This design was run with a modified .lib file in place of the original IHP SG13G2 PDK's. Gate delays, capacitances and power were changed (see the excerpt below), so these are not the results of the original IHP SG13G2. The PDK's .lef, .gds and wire RC files are unchanged.

===== src/rtl/ram_rd_arbiter.sv =====
// -----------------------------------------------------------------------------
// ram_rd_arbiter
//
// Round-robin arbiter and sequencer for the read port of a synchronous-read
// RAM (ram_1r1w_sync) shared by two requesters: instruction fetch (port 0)
// and load/store (port 1). At most one read is in flight at a time. Its
// response is held on the owner's response channel until that requester
// consumes it. The write port is a zero-latency pass-through from
// requester 1. A write that hits the address being read in the same cycle
// is forwarded into the response, so that read observes the write.
//
// Parameters:
//   width_p  data width (must match the RAM)
//   depth_p  RAM depth; address width aw = $clog2(depth_p)
//
// Ports:
//   clk_i, reset_i                 clock, asynchronous active-high reset
//   reqN_valid_i/addr_i/ready_o    read request channel of requester N
//   rspN_valid_o/data_o/ready_i    read response channel of requester N
//   wr_valid_i/addr_i/data_i       write strobe from requester 1 (no ready)
//   ram_rd_valid_o/addr_o          read strobe and address to the RAM
//   ram_rd_data_i                  registered read data from the RAM
//   ram_wr_valid_o/addr_o/data_o   write pass-through to the RAM
// -----------------------------------------------------------------------------
module ram_rd_arbiter #(
   parameter  int width_p = 32,
   parameter  int depth_p = 512,
   localparam int aw      = $clog2(depth_p)
) (
   input  logic               clk_i,
   input  logic               reset_i,

   input  logic               req0_valid_i,
   input  logic [aw-1:0]      req0_addr_i,
   output logic               req0_ready_o,
   output logic               rsp0_valid_o,
   output logic [width_p-1:0] rsp0_data_o,
   input  logic               rsp0_ready_i,

   input  logic               req1_valid_i,
   input  logic [aw-1:0]      req1_addr_i,
   output logic               req1_ready_o,
   output logic               rsp1_valid_o,
   output logic [width_p-1:0] rsp1_data_o,
   input  logic               rsp1_ready_i,

   input  logic               wr_valid_i,
   input  logic [aw-1:0]      wr_addr_i,
   input  logic [width_p-1:0] wr_data_i,

   output logic               ram_rd_valid_o,
   output logic [aw-1:0]      ram_rd_addr_o,
   input  logic [width_p-1:0] ram_rd_data_i,

   output logic               ram_wr_valid_o,
   output logic [aw-1:0]      ram_wr_addr_o,
   output logic [width_p-1:0] ram_wr_data_o
);

   // State
   logic               r_pend;      // a response is outstanding
   logic               r_pend_id;   // owner of the outstanding response
   logic               r_last;      // requester granted most recently
   logic               r_fwd;       // response data comes from r_fwd_data
   logic [width_p-1:0] r_fwd_data;  // write data captured on an address hit

   // Per-requester views, packed so both ports share one description
   logic [1:0]          w_req_valid;
   logic [1:0]          w_rsp_ready;
   logic [1:0]          w_req_ready;
   logic [1:0]          w_rsp_valid;
   logic [aw-1:0]       w_req_addr [2];

   logic                w_owner_fire;
   logic                w_free;
   logic                w_grant;
   logic                w_accept;
   logic [aw-1:0]       w_rd_addr;
   logic                w_fwd_hit;
   logic [width_p-1:0]  w_rsp_data;

   assign w_req_valid   = {req1_valid_i, req0_valid_i};
   assign w_rsp_ready   = {rsp1_ready_i, rsp0_ready_i};
   assign w_req_addr[0] = req0_addr_i;
   assign w_req_addr[1] = req1_addr_i;

   // The slot frees up in the same cycle the owner takes its response, so a
   // new read can be issued back-to-back. This makes rsp*_ready_i a
   // combinational input to req*_ready_o on purpose.
   assign w_owner_fire = r_pend && w_rsp_ready[r_pend_id];
   assign w_free       = !r_pend || w_owner_fire;

   // Lone requester wins outright; on a tie the one not served last wins.
   always_comb begin
      if (w_req_valid == 2'b11) begin
         w_grant = ~r_last;
      end else begin
         w_grant = w_req_valid[1];
      end
   end

   generate
      for (genvar gi = 0; gi < 2; gi++) begin : g_port
         // Ready is forced low while reset is asserted so that nothing is
         // accepted before the state registers are usable.
         assign w_req_ready[gi] = !reset_i && w_free && w_req_valid[gi] &&
                                  (w_grant == 1'(gi));
         assign w_rsp_valid[gi] = r_pend && (r_pend_id == 1'(gi));
      end
   endgenerate

   assign w_accept  = |w_req_ready;
   assign w_rd_addr = w_req_addr[w_grant];

   // The RAM returns old data when a read and a write to the same address
   // share a cycle; capturing the write data here gives read-after-write.
   assign w_fwd_hit = wr_valid_i && (wr_addr_i == w_rd_addr);

   always_ff @(posedge clk_i or posedge reset_i) begin
      if (reset_i) begin
         r_pend     <= 1'b0;
         r_pend_id  <= 1'b0;
         r_last     <= 1'b1;   // requester 0 wins the first tie
         r_fwd      <= 1'b0;
         r_fwd_data <= '0;
      end else if (w_accept) begin
         // Also covers "consume and accept" in one cycle: the slot reloads.
         r_pend    <= 1'b1;
         r_pend_id <= w_grant;
         r_last    <= w_grant;
         r_fwd     <= w_fwd_hit;
         if (w_fwd_hit) begin
            r_fwd_data <= wr_data_i;
         end
      end else if (w_owner_fire) begin
         r_pend <= 1'b0;
      end
   end

   // Later writes cannot disturb a stalled response: the RAM only reloads its
   // read register on a read strobe, and r_fwd_data only loads on accept.
   assign w_rsp_data = r_fwd ? r_fwd_data : ram_rd_data_i;

   assign req0_ready_o = w_req_ready[0];
   assign req1_ready_o = w_req_ready[1];
   assign rsp0_valid_o = w_rsp_valid[0];
   assign rsp1_valid_o = w_rsp_valid[1];
   assign rsp0_data_o  = w_rsp_data;
   assign rsp1_data_o  = w_rsp_data;

   // Strobe only on accept so the RAM holds its output during a stall.
   assign ram_rd_valid_o = w_accept;
   assign ram_rd_addr_o  = w_rd_addr;

   assign ram_wr_valid_o = wr_valid_i;
   assign ram_wr_addr_o  = wr_addr_i;
   assign ram_wr_data_o  = wr_data_i;

endmodule

===== config.mk =====
export PLATFORM = ihp-sg13g2
export DESIGN_NAME = ram_rd_arbiter
export DESIGN_NICKNAME = d
export VERILOG_FILES = /design/src/rtl/ram_rd_arbiter.sv
export SDC_FILE = /design/constraint.sdc
export NUM_CORES = 1
export LEC_CHECK = 0
export BUFFER_PORTS_ARGS = -buffer_cell sg13g2_buf_4
export CAP_MARGIN = 20
export CORE_MARGIN = 25
export CORE_UTILIZATION = 35
export DETAILED_ROUTE_END_ITERATION = 16
export GPL_TIMING_DRIVEN = 0
export LIB_FILES = /design/modified/sg13g2_stdcell_typ_1p20V_25C.lib
export PLACE_DENSITY = 0.74
export SLEW_MARGIN = 20
export SYNTH_ARGS = -nofsm -noshare
export SYNTH_HDL_FRONTEND = slang
export SYNTH_SLANG_ARGS = --single-unit

===== constraint.sdc =====
create_clock -name clk_i -period 6.3 [get_ports clk_i]
set_input_delay 0.315 -clock clk_i [delete_from_list [all_inputs] [get_ports clk_i]]
set_output_delay 0.315 -clock clk_i [all_outputs]
set_load 0.02 [all_outputs]

===== ihp-sg13g2_excerpts/config.mk =====
# Excerpt of ihp-sg13g2/config.mk
# The design's config.mk overrides what is set with ?=.
export DONT_USE_CELLS += \
sg13g2_lgcp_1 \
sg13g2_sighold \
sg13g2_slgcp_1 \
sg13g2_dfrbp_2
export CORE_MARGIN ?= 17.5
export PLACE_DENSITY ?= 0.65
export MIN_ROUTING_LAYER    ?= Metal2
export MAX_ROUTING_LAYER    ?= Metal5

===== ihp-sg13g2_excerpts/tech.lef =====
# Excerpt of ihp-sg13g2/lef/sg13g2_tech.lef
LAYER Metal2
  TYPE ROUTING ;
  DIRECTION VERTICAL ;
  PITCH 0.48 ;
  WIDTH 0.20 ;
END Metal2
LAYER Metal3
  TYPE ROUTING ;
  DIRECTION HORIZONTAL ;
  PITCH 0.42 ;
  WIDTH 0.20 ;
END Metal3
LAYER Metal4
  TYPE ROUTING ;
  DIRECTION VERTICAL ;
  PITCH 0.48 ;
  WIDTH 0.20 ;
END Metal4
LAYER Metal5
  TYPE ROUTING ;
  DIRECTION HORIZONTAL ;
  PITCH 0.42 ;
  WIDTH 0.20 ;
END Metal5
# Excerpt of ihp-sg13g2/lef/sg13g2_stdcell.lef
SITE CoreSite
  CLASS CORE ;
  SIZE 0.48 BY 3.78 ;
END CoreSite

===== ihp-sg13g2_excerpts/setRC.tcl =====
# Excerpt of ihp-sg13g2/setRC.tcl
# Resistance in kohm and capacitance in pF, per um of wire. Final timing uses extracted values instead.
set_layer_rc -layer Metal2 -resistance 2.53519E-03 -capacitance 1.69121E-04
set_layer_rc -layer Metal3 -resistance 1.54329E-03 -capacitance 1.82832E-04
set_layer_rc -layer Metal4 -resistance 6.31424E-04 -capacitance 1.66454E-04
set_layer_rc -layer Metal5 -resistance 6.84051E-04 -capacitance 8.57431E-05
set_wire_rc -signal -resistance 2.07259E-03 -capacitance 1.73072E-04
set_wire_rc -clock -resistance 2.48603E-03 -capacitance 1.44812E-04

===== ihp-sg13g2_excerpts/modified/cells.lib =====
/* modified .lib (not the original values) */
/* Excerpt of the modified library that the flow read. Cells: for some kinds of gate, the type with
   the most total area after synthesis of run 1. Some cells of the worst setup path after synthesis
   of run 1 are included. Delay tables are given for some arcs of that path, cut to the rows and
   columns near its slews and loads. Of an arc's conditions, only those that set its delay on the
   path are kept. Further tables are examples, with their first few index points only. Everything
   else is left out. */
/* /design/modified/sg13g2_stdcell_typ_1p20V_25C.lib (modified) */
library (sg13g2_stdcell_typ_1p20V_25C) {
  delay_model : table_lookup;
  capacitive_load_unit (1,pf);
  leakage_power_unit : "1pW";
  time_unit : "1ns";
  voltage_unit : "1V";
  input_threshold_pct_fall : 50;
  input_threshold_pct_rise : 50;
  nom_voltage : 1.2;
  output_threshold_pct_fall : 50;
  output_threshold_pct_rise : 50;
  slew_lower_threshold_pct_fall : 20;
  slew_lower_threshold_pct_rise : 20;
  slew_upper_threshold_pct_fall : 80;
  slew_upper_threshold_pct_rise : 80;
  power_lut_template (POWER_7x7ds1) {
    variable_1 : input_transition_time;
    variable_2 : total_output_net_capacitance;
  }
  lu_table_template (TIMING_DELAY_7x7ds1) {
    variable_1 : input_net_transition;
    variable_2 : total_output_net_capacitance;
  }
  power_lut_template (passive_POWER_7x1ds1) {
    variable_1 : input_transition_time;
  }
  cell (sg13g2_a21o_1) {
    area : 12.7008;
    pin (X) {
      direction : "output";
      function : "((A1*A2)+B1)";
      timing () {
        related_pin : "B1";
        timing_sense : positive_unate;
        timing_type : combinational;
        when : "(A1 * !A2)";
        cell_fall (TIMING_DELAY_7x7ds1) {
          index_1 ("0.174, 0.3294, 0.6408");
          index_2 ("0.001, 0.0234");
          values ( \
            "0.179774, 0.261574", \
            "0.222369, 0.307045", \
            "0.281493, 0.373251" \
          );
        }
      }
    }
    pin (A1) {
      direction : "input";
      capacitance : 0.00315239;
    }
    pin (A2) {
      direction : "input";
      capacitance : 0.00325651;
    }
    pin (B1) {
      direction : "input";
      capacitance : 0.00305269;
    }
  }
  cell (sg13g2_a221oi_1) {
    area : 14.5152;
    cell_leakage_power : 115.235;
    pin (Y) {
      direction : "output";
      function : "!((A1*A2)+(B1*B2)+C1)";
    }
    pin (A1) {
      direction : "input";
      capacitance : 0.0034412;
    }
    pin (A2) {
      direction : "input";
      capacitance : 0.00348287;
    }
    pin (B1) {
      direction : "input";
      capacitance : 0.00339245;
    }
    pin (B2) {
      direction : "input";
      capacitance : 0.00350388;
    }
    pin (C1) {
      direction : "input";
      capacitance : 0.00331284;
    }
  }
  cell (sg13g2_and4_1) {
    area : 14.5152;
    cell_leakage_power : 85.069;
    pin (X) {
      direction : "output";
      function : "(A*B*C*D)";
      timing () {
        related_pin : "A";
        timing_sense : positive_unate;
        timing_type : combinational;
        cell_rise (TIMING_DELAY_7x7ds1) {
          index_1 ("0.0186, 0.0966, 0.174");
          index_2 ("0.001, 0.0234");
          values ( \
            "0.124023, 0.214348", \
            "0.156807, 0.24788", \
            "0.183583, 0.275656" \
          );
        }
      }
    }
    pin (A) {
      direction : "input";
      capacitance : 0.00260675;
    }
    pin (B) {
      direction : "input";
      capacitance : 0.00274537;
    }
    pin (C) {
      direction : "input";
      capacitance : 0.00274031;
    }
    pin (D) {
      direction : "input";
      capacitance : 0.00274907;
    }
  }
  cell (sg13g2_buf_1) {
    area : 7.2576;
    cell_leakage_power : 37.5078;
    pin (X) {
      direction : "output";
      function : "A";
      internal_power () {
        related_pin : "A";
        rise_power (POWER_7x7ds1) {
          index_1 ("0.0186, 0.0966, 0.174");
          index_2 ("0.001, 0.0234");
          values ( \
            "0.00560013, 0.00600193", \
            "0.00533419, 0.00566353", \
            "0.00537142, 0.00561302" \
          );
        }
      }
    }
    pin (A) {
      direction : "input";
      capacitance : 0.0027387;
    }
  }
  cell (sg13g2_buf_4) {
    area : 14.5152;
    pin (X) {
      direction : "output";
      function : "A";
      timing () {
        related_pin : "A";
        timing_sense : positive_unate;
        timing_type : combinational;
        cell_fall (TIMING_DELAY_7x7ds1) {
          index_1 ("0.0966, 0.174");
          index_2 ("0.001, 0.0936, 0.156");
          values ( \
            "0.0938544, 0.155152, 0.188587", \
            "0.117053, 0.180312, 0.213717" \
          );
        }
      }
    }
    pin (A) {
      direction : "input";
      capacitance : 0.0044796;
    }
  }
  cell (sg13g2_dfrbpq_1) {
    area : 48.9888;
    cell_leakage_power : 311.415;
    pin (Q) {
      direction : "output";
      function : "IQ";
      timing () {
        related_pin : "CLK";
        timing_sense : non_unate;
        timing_type : rising_edge;
        cell_rise (TIMING_DELAY_7x7ds1) {
          index_1 ("0.0186, 0.0966, 0.174");
          index_2 ("0.001, 0.0234");
          values ( \
            "0.132865, 0.188323", \
            "0.164801, 0.220747", \
            "0.186619, 0.242462" \
          );
        }
      }
    }
    pin (CLK) {
      direction : "input";
      capacitance : 0.00310204;
      internal_power () {
        rise_power (passive_POWER_7x1ds1) {
          index_1 ("0.0186, 0.0966");
          values ( \
            "0.0160179, 0.0154577" \
          );
        }
      }
    }
    pin (D) {
      direction : "input";
      capacitance : 0.00158997;
    }
    pin (RESET_B) {
      direction : "input";
      capacitance : 0.00569706;
    }
    ff (IQ,IQN) {
      clear : "RESET_B'";
      clocked_on : "CLK";
      next_state : "D";
    }
  }
  cell (sg13g2_inv_1) {
    area : 5.4432;
    cell_leakage_power : 36.5419;
    pin (Y) {
      direction : "output";
      function : "!(A)";
      timing () {
        related_pin : "A";
        timing_sense : negative_unate;
        timing_type : combinational;
        cell_rise (TIMING_DELAY_7x7ds1) {
          index_1 ("0.0186, 0.0966, 0.174");
          index_2 ("0.18, 0.3");
          values ( \
            "0.492264, 0.807017", \
            "0.535371, 0.8495", \
            "0.574673, 0.889789" \
          );
        }
      }
    }
    pin (A) {
      direction : "input";
      capacitance : 0.00335492;
    }
  }
  cell (sg13g2_mux2_1) {
    area : 18.144;
    cell_leakage_power : 172.437;
    pin (X) {
      direction : "output";
      function : "(!S*A0)+(S*A1)";
      internal_power () {
        related_pin : "S";
        rise_power (POWER_7x7ds1) {
          index_1 ("0.0186, 0.0966");
          index_2 ("0.001, 0.0234");
          values ( \
            "0.00889523, 0.00926822", \
            "0.00880572, 0.0091598" \
          );
        }
      }
    }
    pin (A0) {
      direction : "input";
      capacitance : 0.00316983;
    }
    pin (A1) {
      direction : "input";
      capacitance : 0.00328846;
    }
    pin (S) {
      direction : "input";
      capacitance : 0.00575735;
    }
  }
  cell (sg13g2_mux2_2) {
    area : 19.9584;
    pin (X) {
      direction : "output";
      function : "(!S*A0)+(S*A1)";
      timing () {
        related_pin : "S";
        timing_sense : positive_unate;
        timing_type : combinational;
        when : "(!A0 * A1)";
        cell_fall (TIMING_DELAY_7x7ds1) {
          index_1 ("0.0186, 0.0966");
          index_2 ("0.001, 0.0468");
          values ( \
            "0.178515, 0.287175", \
            "0.221876, 0.330528" \
          );
        }
      }
    }
    pin (A0) {
      direction : "input";
      capacitance : 0.00316017;
    }
    pin (A1) {
      direction : "input";
      capacitance : 0.00327781;
    }
    pin (S) {
      direction : "input";
      capacitance : 0.00574809;
    }
  }
  cell (sg13g2_nand2b_1) {
    area : 9.072;
    cell_leakage_power : 47.5887;
    pin (Y) {
      direction : "output";
      function : "!(!A_N*B)";
    }
    pin (A_N) {
      direction : "input";
      capacitance : 0.00300452;
    }
    pin (B) {
      direction : "input";
      capacitance : 0.004054;
    }
  }
  cell (sg13g2_nand4_1) {
    area : 10.8864;
    pin (Y) {
      direction : "output";
      function : "!(A*B*C*D)";
      timing () {
        related_pin : "D";
        timing_sense : negative_unate;
        timing_type : combinational;
        cell_fall (TIMING_DELAY_7x7ds1) {
          index_1 ("0.0186, 0.0966");
          index_2 ("0.001, 0.0234, 0.039");
          values ( \
            "0.0929111, 0.292197, 0.429452", \
            "0.121849, 0.324783, 0.462442" \
          );
        }
      }
    }
    pin (A) {
      direction : "input";
      capacitance : 0.00384718;
    }
    pin (B) {
      direction : "input";
      capacitance : 0.00403386;
    }
    pin (C) {
      direction : "input";
      capacitance : 0.00405895;
    }
    pin (D) {
      direction : "input";
      capacitance : 0.00401912;
    }
  }
  cell (sg13g2_nor2_1) {
    area : 7.2576;
    cell_leakage_power : 41.4618;
    pin (Y) {
      direction : "output";
      function : "!(A+B)";
      timing () {
        related_pin : "A";
        timing_sense : negative_unate;
        timing_type : combinational;
        cell_rise (TIMING_DELAY_7x7ds1) {
          index_1 ("0.0186, 0.0966");
          index_2 ("0.001, 0.0234");
          values ( \
            "0.0457232, 0.18848", \
            "0.0715156, 0.222404" \
          );
        }
      }
    }
    pin (A) {
      direction : "input";
      capacitance : 0.00364882;
    }
    pin (B) {
      direction : "input";
      capacitance : 0.00350287;
    }
  }
  cell (sg13g2_o21ai_1) {
    area : 9.072;
    cell_leakage_power : 44.324;
    pin (Y) {
      direction : "output";
      function : "!((A1+A2)*B1)";
      timing () {
        related_pin : "B1";
        timing_sense : negative_unate;
        timing_type : combinational;
        when : "(!A1 * A2)";
        cell_fall (TIMING_DELAY_7x7ds1) {
          index_1 ("0.6408, 1.263, 2.5074");
          index_2 ("0.001, 0.0234");
          values ( \
            "0.126888, 0.43654", \
            "0.1562, 0.574876", \
            "0.186998, 0.747972" \
          );
        }
      }
    }
    pin (A1) {
      direction : "input";
      capacitance : 0.00367499;
    }
    pin (A2) {
      direction : "input";
      capacitance : 0.00364125;
    }
    pin (B1) {
      direction : "input";
      capacitance : 0.0034985;
    }
  }
  cell (sg13g2_or2_2) {
    area : 10.8864;
    cell_leakage_power : 114.321;
    pin (X) {
      direction : "output";
      function : "(A+B)";
      timing () {
        related_pin : "A";
        timing_sense : positive_unate;
        timing_type : combinational;
        cell_rise (TIMING_DELAY_7x7ds1) {
          index_1 ("0.0186, 0.0966, 0.174");
          index_2 ("0.001, 0.0468");
          values ( \
            "0.055925, 0.116077", \
            "0.0908225, 0.15162", \
            "0.114662, 0.177259" \
          );
        }
      }
    }
    pin (A) {
      direction : "input";
      capacitance : 0.00316836;
    }
    pin (B) {
      direction : "input";
      capacitance : 0.00294588;
    }
  }
  cell (sg13g2_xor2_1) {
    area : 14.5152;
    cell_leakage_power : 112.738;
    pin (X) {
      direction : "output";
      function : "(A^B)";
      timing () {
        related_pin : "A";
        timing_sense : non_unate;
        timing_type : combinational;
        cell_rise (TIMING_DELAY_7x7ds1) {
          index_1 ("0.0186, 0.0966, 0.174");
          index_2 ("0.001, 0.0234");
          values ( \
            "0.0798676, 0.259307", \
            "0.118782, 0.304323", \
            "0.142596, 0.342217" \
          );
        }
      }
    }
    pin (A) {
      direction : "input";
      capacitance : 0.00706668;
    }
    pin (B) {
      direction : "input";
      capacitance : 0.0063168;
    }
  }
}

Results with the modified .lib:
* After elaboration in Yosys (flattened, before gate mapping)
Index checks and enable logic that the tools add are counted.
** Word-level totals
- Register bits :: 36
- Bits of input ports :: 98
- Output and inout port bits :: 120
- Logic and storage cells :: 37
** Cells by class
- $lt $le $gt $ge :: 2
- Eq/ne operators :: 2
- Multiplexer cells :: 9
- Bitwise gates (word level) :: 4
- Reduce and logical (&&, ||, !) cells :: 15
** Operator list (number)
- 32-bit two-way mux :: 1
- 9-bit two-way mux :: 3
- 9-bit equality test :: 1
- 1-bit logical AND :: 9
- 1-bit two-way mux :: 5
- 1-bit NOT :: 3
- 2-bit equality test, second input constant :: 1
- 2-bit >= comparator, second input constant :: 1
- 1-bit zero test :: 2
- 1-bit by 2-bit less-than comparator with 1-bit output, second input constant :: 1
- 1-bit NOT with 2-bit output :: 1
- 2-bit AND reduction :: 1
- 2-bit nonzero test :: 1
- 2-bit OR reduction :: 1
- 1-bit logical OR :: 1

* Logic depth before layout (Yosys ltp)
Gate-level depths: netlist of run 1.
- Word-level depth :: 9
- Depth in mapped cells :: 9
- Gate-level depth less buffers :: 6

* Least setup slack after synthesis of run 1
OpenSTA, ideal clock, no wires.
- Path type :: in2reg
- Start point :: input port reset_i
- End point :: register r_fwd_data[0]
- Arrival :: 2.075 ns
- Setup slack :: 4.117 ns
- Stages :: 8
- Buffers on the path :: 2
- Cells stage by stage :: inv_1 -> o21ai_1 -> a21o_1 -> a21oi_2 -> nand4_1 -> buf_4 -> buf_8 -> mux2_2
** On the way
- Longest elaborated chain between the ends :: 6
** RTL lines
- start: declaration :: line 31 : input logic reset_i,
- 1-bit zero test (no line) (*)
- 1-bit logical AND (*) :: line 106 : assign w_req_ready[gi] = !reset_i && w_free && w_req_valid[gi] &&
- 1-bit logical AND (2 in series) :: line 106
- 2-bit OR reduction (*) :: line 112 : assign w_accept = |w_req_ready;
- 2-bit AND reduction (no line) (*)
- end signal: assignment :: line 133 : r_fwd_data <= wr_data_i;
- end: declaration :: line 65 : logic [width_p-1:0] r_fwd_data;
Every way passes the cells marked *; elsewhere a longest branch is shown, timed or not.
A chain may end at the register's enable or synchronous reset.

* Worst setup path after layout of run 1
- Start point :: input port reset_i
- End point :: register r_fwd_data[3]
Same word-level chain as after synthesis.

* The excerpt's cells in the synthesized netlist of run 1
** Instances and area
- dfrbpq_1 :: number 36, total area 1763.6 sq um
- mux2_1 :: number 54, total area 979.8 sq um
- buf_1 :: number 78, total area 566.1 sq um
- mux2_2 :: number 18, total area 359.3 sq um
- xor2_1 :: number 7, total area 101.6 sq um
- inv_1 :: number 12, total area 65.3 sq um
- nand2b_1 :: number 7, total area 63.5 sq um
- a221oi_1 :: number 4, total area 58.1 sq um
- o21ai_1 :: number 6, total area 54.4 sq um
- buf_4 :: number 2, total area 29.0 sq um
- nor2_1 :: number 4, total area 29.0 sq um
- a21o_1 :: number 2, total area 25.4 sq um
- and4_1 :: number 1, total area 14.5 sq um
- nand4_1 :: number 1, total area 10.9 sq um
- or2_2 :: number 1, total area 10.9 sq um
- types not in the excerpt (13) :: number 27, total area 301.1 sq um
- all cells :: number 260, total area 4432.5 sq um

* Slew, load and delay along the worst setup path after synthesis of run 1
OpenSTA, ideal clock, no wires.
** Start of the path
- Path type :: in2reg
- Arrival at the input port :: 0.3150 ns
** Arcs
- inv_1 :: arc A to Y, edge in and out fall to rise, slew at the input 0.0000 ns, load capacitance 0.2091 pF, arc delay 0.5583 ns
- o21ai_1 :: arc B1 to Y, edge in and out rise to fall, slew at the input 0.8040 ns, load capacitance 0.0127 pF, arc delay 0.3114 ns
- a21o_1 :: arc B1 to X, edge in and out fall to fall, slew at the input 0.2742 ns, load capacitance 0.0131 pF, arc delay 0.2523 ns
- a21oi_2 :: arc B1 to Y, edge in and out fall to rise, slew at the input 0.0761 ns, load capacitance 0.0042 pF, arc delay 0.0852 ns
- nand4_1 :: arc D to Y, edge in and out rise to fall, slew at the input 0.0679 ns, load capacitance 0.0043 pF, arc delay 0.1408 ns
- buf_4 :: arc A to X, edge in and out fall to fall, slew at the input 0.1151 ns, load capacitance 0.0477 pF, arc delay 0.1305 ns
- buf_8 :: arc A to X, edge in and out fall to fall, slew at the input 0.0496 ns, load capacitance 0.0570 pF, arc delay 0.0918 ns
- mux2_2 :: arc S to X, edge in and out fall to fall, slew at the input 0.0352 ns, load capacitance 0.0016 pF, arc delay 0.1892 ns
** At the end point
- Arrival :: 2.0745 ns
- Required time :: 6.1914 ns
- Setup slack :: 4.1169 ns

Results with the modified .lib:
==> results of run 1 <==
[metal layers]
metal | track usage, % | wire length (um)
Metal5 | 0 | 14
Metal4 | 0 | 105
Metal3 | 14.8 | 8490
Metal2 | 17.5 | 7410
[power by group]
group	internal, mW	switching [mW]
registers	0.488	0.00875
logic	0.115	0.0935
clock network	0.0541	0.0582
total	0.656	0.160
[cells by family after synthesis]
kind of cell	Yosys count	synth area share, %
flip-flops	36	39.8
XOR/XNOR	7	2.29
AO/OA/AOI/OAI	21	5.20
buffers and inverters	95	16.5
multiplexers	72	30.2
AND/OR/NAND/NOR	29	6.02
[critical path, stage by stage]
cell and delay (ns):
buf_4 0.05, inv_1 0.04, buf_1 0.14, buf_1 0.19, buf_1 0.24, o21ai_1 0.25, a21o_1 0.26, a21oi_2 0.10
nand4_1 0.15, buf_4 0.14, buf_8 0.09, buf_1 0.19, mux2_2 0.27
[worst max-delay path by stage]
stage             from                   endpoint  cells past startpoint
2_1_floorplan  reset_i  r_fwd_data[0]$_DFFE_PP0P_                      8
4_1_cts        reset_i  r_fwd_data[0]$_DFFE_PP0P_                     13
3_3_place_gp   reset_i  r_fwd_data[2]$_DFFE_PP0P_                      9
6_report       reset_i  r_fwd_data[3]$_DFFE_PP0P_                     13
5_1_grt        reset_i  r_fwd_data[0]$_DFFE_PP0P_                     13
3_5_place_dp   reset_i  r_fwd_data[0]$_DFFE_PP0P_                     13
[registers in the layout, summed over array words and instances, names as in the netlist]
register,flops
r_fwd,1
r_fwd_data,32
r_last,1
r_pend,1
r_pend_id,1
[stage by stage]
stage               hold WS, ns  worst slack [ns]  instances
floorplan                 0.290              4.12        260
global placement          0.305              3.64        477
detailed placement        0.321              3.76        490
CTS                       0.317              3.98        503
global route              0.303              3.79        503
finish                    0.323              3.98        503
[layout make-up]
type | count | share of cell area [%]
flip-flops and latches | 36 | 22.5
plain buffers | 83 | 8.51
multi-input cells | 129 | 24.8
inverters | 12 | 0.834
clock inverters | 4 | 0.278
clock buffers | 9 | 1.67
repair buffers | 230 | 41.4
[cells in the mapped netlist]
cell	instances
buf_1	78
mux2_1	54
dfrbpq_1	36
mux2_2	18
inv_1	12
nand2b_1	7
xor2_1	7
nand2_1	6
o21ai_1	6
a21oi_1	5
a221oi_1	4
nor2_1	4
a22oi_1	3
buf_8	3
a21o_1	2
buf_4	2
nor4_1	2
a21oi_2	1
and2_1	1
and4_1	1
nand2b_2	1
nand3_1	1
nand4_1	1
nor2b_1	1
nor2b_2	1
nor3_1	1
or2_1	1
or2_2	1
==> impl_metrics.py, run 1 <==
metrics = {
    "detailed_routing": {
        "ant_nets": 0,
        "drt_iter0_drc": 102,
        "wl_um": 16000,
        "wl_per_cell_um": 31.8,
        "num_vias": 2497,
        "viasPerCell": 4.96,
        "drc_errors": 0,
        "dr.pass1.iters": 4,
    },
    "logic_synthesis": {
        "netlist_area_um2": 4430,
        "synth-seq-area-share_pct": 39.8,
        "ys_ff_latch": 36,
        "ys_types": 28,
        "synth_top_area_share_pct": 39.8,
        "syn_nets": 358,
        "synth.area.top_cells": "dfrbpq_1 (40%), mux2_1 (22%), buf_1 (13%)",
        "avgSynthCellArea_um2": 17.0,
        "synthCells": 260,
        "yosysWarnings": 1,
        "synth_top_cell_by_area": "dfrbpq_1",
    },
    "clock_tree": {
        "cts_buffers": 9,
        "cts_setup_buffers": 0,
        "cts_max_level": 3,
        "clkSinkCount": 36,
        "clk_path_buf_depth": 2,
        "ctsRootBufferMaster": "buf_4",
        "cts_hold_buf": 0,
        "clk_pin_slew_ns": 0.04,
        "tritoncts": "built",
        "cts_resized": 0,
        "worstSkewPairLatency_ns": 0.22,
    },
    "worst_setup_path": {
        "setup.worst_path.end_class": "flop",
        "reg2reg_depth": 11,
        "worstReg2RegStart": "r_last$_DFFE_PP1P_",
        "crit_fanout": 8,
        "critPathRequiredTime_ns": 6.41,
        "crit_arrival_ns": 2.43,
        "crit_type": "in -> reg",
        "timing.reg2reg.setup_slack_ns": 4.26,
        "start_kind": "input pin",
        "reg2reg_to": "r_fwd_data[3]$_DFFE_PP0P_",
    },
    "floorplanning": {
        "start_util_pct": 36.2,
        "n_tap_cell": 0,
        "die_area_um2": 26400,
        "floorplan.core_area_um2": 12300,
        "dieWidth_um": 163,
        "die_y_um": 163,
        "io_pins": 218,
        "num_rows": 29,
    },
    "final_layout": {
        "stdcell_area_um2": 7830,
        "antenna_cells": 0,
        "ff_latch_area_um2": 1760,
        "utilization_pct": 63.9,
        "drive_above_1_share_pct": 50.3,
        "multi_input_area_um2": 1940,
        "syn2layout_area_growth_pct": 76.6,
        "layout_commonest_cell": "buf_4",
        "fillers": 638,
        "most-common-layout-cells": "buf_4 (228), buf_1 (91), mux2_1 (54)",
        "nNetsFinal": 599,
    },
    "global_route": {
        "grt_pass1_wl_um": 22300,
        "grt.overflow.total": 0,
        "grt_max_degree": 9,
        "grt_usage_pct": 8.03,
        "antenna_found_initial": 0,
        "grt_pass1_vias": 2676,
    },
    "power": {
        "power_mw": 0.817,
        "p_leak_nw": 159,
        "powerDensity_nw_per_um2": 104,
        "vdd_drop_max_mv": 2.31,
    },
    "sta": {
        "slew_violations": 0,
        "skew_ns": 0.00554,
        "max-slew-margin-rel_pct": 88.1,
        "tns_ns": 0,
        "drv_fanout": 0,
        "max_freq_ghz": 0.432,
        "tightest_slew_ns": 0.298,
        "finalHoldViolations": 0,
        "period_needed_ns": 2.32,
        "rsz0062_at_grt": "false",
        "setup_violations": 0,
        "fin_crit_sh_pct": 36.7,
    },
    "place": {
        "post-dp-hpwl_um": 14500,
        "port_buffers": 217,
        "gp_routability_congestion": 0.644,
        "place_area_um2": 7680,
    },
    "min_path": {
        "whs_path_depth": 1,
        "min_path_type": "reg -> reg",
        "hold_path.startpoint": "r_last$_DFFE_PP1P_",
        "hold_path_end": "r_last$_DFFE_PP1P_",
    },
    "run": {
        "cap_violations": 0,
    },
    "status": {
        "status": "finished clean",
    },
}
No activity file was read; power rests on OpenSTA's default activity.
==> inputs of run 2 (changes only) <==
Settings changed: ABC_AREA set to 1, PLACE_DENSITY 0.74 to 0.73.
Clock period 6.3 ns to 2.14 ns, I/O delays scaled along.
Results with the modified .lib:
==> impl_metrics.py, run 2 <==
metrics = {
    "detailed_routing": {
        "metal4_length_um": 31,
        "dr.pass1.iters": 4,
        "viasPerCell": 4.86,
        "wl_per_cell_um": 29.1,
        "top_layer": "Metal4",
        "wl_metal2_um": 8200,
        "drc_errors": 0,
        "num_vias": 2951,
        "ant_nets": 0,
        "drt_iter0_drc": 141,
        "wl_um": 17700,
        "route.metal3.wl_um": 9450,
    },
    "final_layout": {
        "nNetsFinal": 703,
        "utilization_pct": 65.1,
        "layout_commonest_cell": "buf_4",
        "antenna_cells": 0,
        "largest-register": "r_fwd_data",
        "drive_above_1_share_pct": 40.9,
        "final_cells": 607,
        "largest_reg_flops": 32,
        "most-common-layout-cells": "buf_4 (231), buf_1 (102), nand2_1 (94)",
        "stdcell_area_um2": 8080,
        "syn2layout_area_growth_pct": 78.3,
    },
    "logic_synthesis": {
        "synth-seq-area-share_pct": 38.9,
        "avgSynthCellArea_um2": 12.9,
        "ys_types": 20,
        "synth.area.top_cells": "dfrbpq_1 (39%), nand2_1 (15%), buf_1 (13%)",
        "synth_top_cell_by_area": "dfrbpq_1",
        "ys_ff_latch": 36,
        "synth_ff_type": "dfrbpq_1",
        "synthCells": 350,
        "yosysWarnings": 1,
        "synth_common_cells": "nand2_1 (95), buf_1 (84), nand3_1 (50)",
        "synth_top_area_share_pct": 38.9,
        "netlist_area_um2": 4530,
        "syn_nets": 448,
        "synth.most_common_cell": "nand2_1",
    },
    "sta": {
        "max_freq_ghz": 0.514,
        "period_needed_ns": 1.95,
        "holdWs_ns": 0.0660,
        "rsz0062_at_grt": "false",
        "max-slew-margin-rel_pct": 88.9,
        "finalHoldViolations": 0,
        "skew_ns": 0.00401,
        "tns_ns": 0,
        "tightest_slew_ns": 0.279,
        "slew_violations": 0,
        "fin_crit_sh_pct": 90.9,
        "drv_fanout": 0,
        "timing.final.ws_setup_ns": 0.194,
        "setup_violations": 0,
    },
    "worst_setup_path": {
        "crit_start": "r_last$_DFFE_PP1P_",
        "crit_fanout": 8,
        "critPathRequiredTime_ns": 2.26,
        "crit_end": "r_fwd_data[7]$_DFFE_PP0P_",
        "timing.reg2reg.setup_slack_ns": 0.19,
        "crit_arrival_ns": 2.06,
        "worstReg2RegStart": "r_last$_DFFE_PP1P_",
        "start_kind": "flop",
        "reg2reg_depth": 12,
        "setup.worst_path.end_class": "flop",
        "crit_type": "reg -> reg",
        "reg2reg_to": "r_fwd_data[7]$_DFFE_PP0P_",
    },
    "power": {
        "powerDensity_nw_per_um2": 300,
        "p_leak_nw": 147,
        "vdd_drop_max_mv": 3.55,
        "power_mw": 2.43,
    },
    "floorplanning": {
        "floorplan.core_area_um2": 12400,
        "num_rows": 29,
        "io_pins": 218,
        "dieWidth_um": 164,
        "die_area_um2": 26800,
        "n_tap_cell": 0,
        "die_y_um": 164,
        "start_util_pct": 36.5,
    },
    "global_route": {
        "grt_pass1_vias": 3161,
        "antenna_found_initial": 0,
        "grt_pass1_wl_um": 24800,
        "grt.overflow.total": 0,
        "grt_max_degree": 9,
        "grt_usage_pct": 8.74,
    },
    "place": {
        "post-dp-hpwl_um": 15900,
        "port_buffers": 217,
        "gp_routability_congestion": 0.636,
        "dp_slack_ns": -0.114,
        "dp_cells": 588,
        "place_area_um2": 7830,
    },
    "run": {
        "cap_violations": 0,
    },
    "clock_tree": {
        "clk_path_buf_depth": 2,
        "worstSkewPairLatency_ns": 0.22,
        "cts_buffers": 9,
        "tritoncts": "built",
        "clkSinkCount": 36,
        "ctsRootBufferMaster": "buf_4",
        "cts_max_level": 3,
        "clk_pin_slew_ns": 0.04,
    },
    "min_path": {
        "min_path_type": "in -> reg",
    },
    "status": {
        "status": "finished clean",
    },
}
-- run 2: changes by cell type after synthesis, moves of 6 or more --
cell and change:
xor2_1 -6, buf_1 +6, nand2_1 +89, mux2_1 -22, mux2_2 -18, nand3_1 +49
-- run 2: layer usage --
metal | vias up | track usage [%]
Metal5 | - | 0
Metal4 | 0 | 0
Metal3 | 16 | 16.4
Metal2 | 1341 | 18.7
Metal1 | 1594 | -
-- run 2: power by group --
part | internal (mW) | switching [mW]
Clock | 0.159 | 0.177
Sequential | 1.41 | 0.0174
Combinational | 0.334 | 0.329
Total | 1.90 | 0.523
-- run 2: repair_timing --
| action | CTS | global route |
|---|---|---|
| pin swaps | 1 | 2 |
| setup endpoints to repair | 27 | 27 |
| setup buffers | 1 | 5 |
| hold buffers | 0 | 0 |
| resized for setup | 3 | 13 |
-- run 2: how the worst min path moves through the flow --
stage	cells past startpoint	from	slack, ns	to
2_1_floorplan	2	wr_data_i[0]	0.22	r_fwd_data[0]$_DFFE_PP0P_
3_3_place_gp	2	r_fwd_data[30]$_DFFE_PP0P_	0.27	r_fwd_data[30]$_DFFE_PP0P_
3_5_place_dp	2	r_fwd_data[9]$_DFFE_PP0P_	0.27	r_fwd_data[9]$_DFFE_PP0P_
4_1_cts	3	wr_data_i[28]	0.06	r_fwd_data[28]$_DFFE_PP0P_
5_1_grt	3	wr_data_i[30]	0.05	r_fwd_data[30]$_DFFE_PP0P_
6_report	3	wr_data_i[28]	0.07	r_fwd_data[28]$_DFFE_PP0P_
-- run 2: cell families (layout without fill, tap and decap cells) --
| group | Yosys count | count (layout) | share of synthesized area, % |
|---|---|---|---|
| AND/OR/NAND/NOR | 168 | 168 | 29.7 |
| buffers and inverters | 105 | 362 | 16.4 |
| AO/OA/AOI/OAI | 7 | 7 | 1.48 |
| multiplexers | 32 | 32 | 12.8 |
| XOR/XNOR | 2 | 2 | 0.641 |
| flip-flops | 36 | 36 | 38.9 |
-- run 2: critical path, stage by stage (launching register included) --
cell and delay, ns:
dfrbpq_1 0.16, inv_2 0.04, nand2_2 0.06, buf_4 0.12
nand2_2 0.13, buf_2 0.12, o21ai_1 0.22, xor2_1 0.22
nor2_2 0.21, buf_1 0.14, buf_1 0.20, nand3_1 0.16
nand2_1 0.07
-- run 2: cell type report --
cell class	count	area, um^2
Fill cell	678	4330
Timing Repair Buffer	244	3390
Multi-Input combinational cell	209	2030
Sequential cell	36	1760
Buffer	89	655
Clock buffer	9	131
Inverter	16	88.9
Clock inverter	4	21.8
==> inputs of run 3 (changes only) <==
Clock period 2.14 ns to 2.2 ns, I/O delays scaled along.
Results with the modified .lib:
==> impl_metrics.py, run 3 (synthesis results as in run 2) <==
metrics = {
    "global_route": {
        "grt_usage_pct": 8.74,
        "grt_pass1_vias": 3161,
        "grt_max_degree": 9,
        "grt.overflow.total": 0,
        "grt_pass1_wl_um": 24800,
        "antenna_found_initial": 0,
    },
    "sta": {
        "period_needed_ns": 1.98,
        "setup_violations": 0,
        "max-slew-margin-rel_pct": 88.9,
        "max_freq_ghz": 0.504,
        "finalHoldViolations": 0,
        "drv_fanout": 0,
        "tightest_slew_ns": 0.279,
        "fin_crit_sh_pct": 90.1,
        "skew_ns": 0.00401,
        "holdWs_ns": 0.0690,
        "slew_violations": 0,
    },
    "place": {
        "post-dp-hpwl_um": 15900,
        "gp_routability_congestion": 0.636,
        "dp_cells": 588,
        "port_buffers": 217,
    },
    "detailed_routing": {
        "metal4_length_um": 24,
        "dr.pass1.iters": 4,
        "wl_per_cell_um": 29.1,
        "ant_nets": 0,
        "drt_iter0_drc": 133,
        "drc_errors": 0,
        "viasPerCell": 4.82,
        "num_vias": 2927,
        "wl_um": 17700,
        "wl_metal2_um": 8190,
        "route.metal3.wl_um": 9440,
    },
    "worst_setup_path": {
        "crit_arrival_ns": 2.10,
        "worstReg2RegStart": "r_last$_DFFE_PP1P_",
        "cp_common_cell": "nand2_1",
        "critPathBufInv": 7,
        "critPathTopFamily": "simple AND/OR/NAND/NOR gates",
        "crit_start": "r_last$_DFFE_PP1P_",
        "cp.depth": 17,
        "critPathRequiredTime_ns": 2.32,
        "crit_end": "r_fwd_data[11]$_DFFE_PP0P_",
        "timing.reg2reg.setup_slack_ns": 0.22,
        "setup.worst_path.end_class": "flop",
        "crit_fanout": 8,
        "crit_type": "reg -> reg",
        "reg2reg_depth": 17,
        "reg2reg_to": "r_fwd_data[11]$_DFFE_PP0P_",
        "crit_path_max_incr_delay_ns": 0.15,
        "start_kind": "flop",
        "crit_slowest_cell": "dfrbpq_1",
        "crit_chain": "inv_2 -> nand2_2 -> buf_2 -> nand2_2 -> buf_2 -> buf_2 -> nand2_1 -> nand3_1 -> nand2_1 -> nor2_1 -> nand2_1 -> nor2_2 -> buf_1 -> buf_1 -> buf_4 -> nand3_1 -> nand2_1",
    },
    "clock_tree": {
        "cts_buffers": 9,
        "cts_max_level": 3,
        "clk_pin_slew_ns": 0.04,
        "clk_path_buf_depth": 2,
        "tritoncts": "built",
        "worstSkewPairLatency_ns": 0.22,
        "clkSinkCount": 36,
        "cts_hold_buf": 0,
        "ctsRootBufferMaster": "buf_4",
    },
    "power": {
        "p_leak_nw": 147,
        "power_mw": 2.36,
        "vdd_drop_max_mv": 3.45,
        "p_int_mw": 1.85,
        "powerDensity_nw_per_um2": 292,
        "pwr-share-clk_pct": 13.9,
        "p_comb_share_pct": 27.2,
        "share_seq_of_total_power_pct": 58.9,
        "swShare_pct": 21.6,
        "p_sw_mw": 0.508,
    },
    "final_layout": {
        "drive_above_1_share_pct": 40.9,
        "syn2layout_area_growth_pct": 78.1,
        "final_cells": 607,
        "antenna_cells": 0,
        "largest-register": "r_fwd_data",
        "largest_reg_flops": 32,
        "layout_commonest_cell": "buf_4",
        "most-common-layout-cells": "buf_4 (229), buf_1 (102), nand2_1 (94)",
        "nNetsFinal": 703,
    },
    "floorplanning": {
        "die_y_um": 164,
        "start_util_pct": 36.5,
        "io_pins": 218,
        "num_rows": 29,
        "floorplan.core_area_um2": 12400,
        "dieWidth_um": 164,
        "die_area_um2": 26800,
        "n_tap_cell": 0,
    },
    "run": {
        "cap_violations": 0,
    },
    "min_path": {
        "min_path_type": "in -> reg",
    },
    "status": {
        "status": "finished clean",
    },
}
-- run 3: cell types whose count changed in the layout (fill, tap and decap cells not counted) --
| cell | before | now |
|---|---|---|
| buf_2 | 9 | 11 |
| buf_4 | 231 | 229 |
-- run 3: worst min path at each step --
stage | depth (start not counted) | startpoint | slack (ns) | to
floorplan | 2 | wr_data_i[0] | 0.23 | r_fwd_data[0]$_DFFE_PP0P_
global placement | 2 | r_fwd_data[30]$_DFFE_PP0P_ | 0.27 | r_fwd_data[30]$_DFFE_PP0P_
detailed placement | 2 | r_fwd_data[9]$_DFFE_PP0P_ | 0.27 | r_fwd_data[9]$_DFFE_PP0P_
CTS | 3 | wr_data_i[28] | 0.06 | r_fwd_data[28]$_DFFE_PP0P_
global route | 3 | wr_data_i[30] | 0.06 | r_fwd_data[30]$_DFFE_PP0P_
finish | 3 | wr_data_i[28] | 0.07 | r_fwd_data[28]$_DFFE_PP0P_
-- run 3: per-layer routing --
layer / GRT usage, % / vias to the layer above / share of wire, %
Metal1: - / 1594 / -
Metal2: 18.7 / 1317 / 46
Metal3: 16.4 / 14 / 53
Metal4: 0 / 2 / 0.14
Metal5: 0 / - / 0.028
-- run 3: power by group through the flow --
stage	sequential, mW	clock (mW)	combinational, mW
after detailed placement	1.41	0	0.641
final	1.39	0.327	0.641
after global routing	1.39	0.366	0.691
after global placement	1.41	0	0.621
after CTS	1.39	0.335	0.644
after floorplan	1.40	0	0.293
-- run 3: repair_timing --
item                                    in CTS  in global routing
pin swaps                                    0                  1
setup buffers                                1                  5
gates resized for setup                      2                 12
endpoints found under the setup margin      25                 28
-- run 3: area by class of cell --
type | count | area [um^2]
plain buffers | 89 | 655
clock buffers | 9 | 131
inverters | 16 | 88.9
fillers | 678 | 4350
flip-flops and latches | 36 | 1760
clock inverters | 4 | 21.8
repair buffers | 244 | 3380
multi-input cells | 209 | 2030
-- run 3: metrics by stage --
step                setup TNS, ns  util [%]  setup WS, ns  instance area (um^2)
floorplan                       0         -         0.126                  4530
global placement            -8.51      61.9        -0.285                  7680
detailed placement         -0.902      63.1       -0.0566                  7830
CTS                             0      64.4        0.0396                  8000
global route             -0.00111      65.0      -0.00111                  8070
finish                          0      65.0         0.217                  8070
-- run 3: worst register-to-register path, stage by stage, from the launching register on --
cell      delay, ns
dfrbpq_1       0.15
inv_2          0.04
nand2_2        0.08
buf_2          0.14
nand2_2        0.10
buf_2          0.11
buf_2          0.13
nand2_1        0.11
nand3_1        0.09
nand2_1        0.08
nor2_1         0.09
nand2_1        0.09
nor2_2         0.15
buf_1          0.11
buf_1          0.10
buf_4          0.13
nand3_1        0.10
nand2_1        0.07
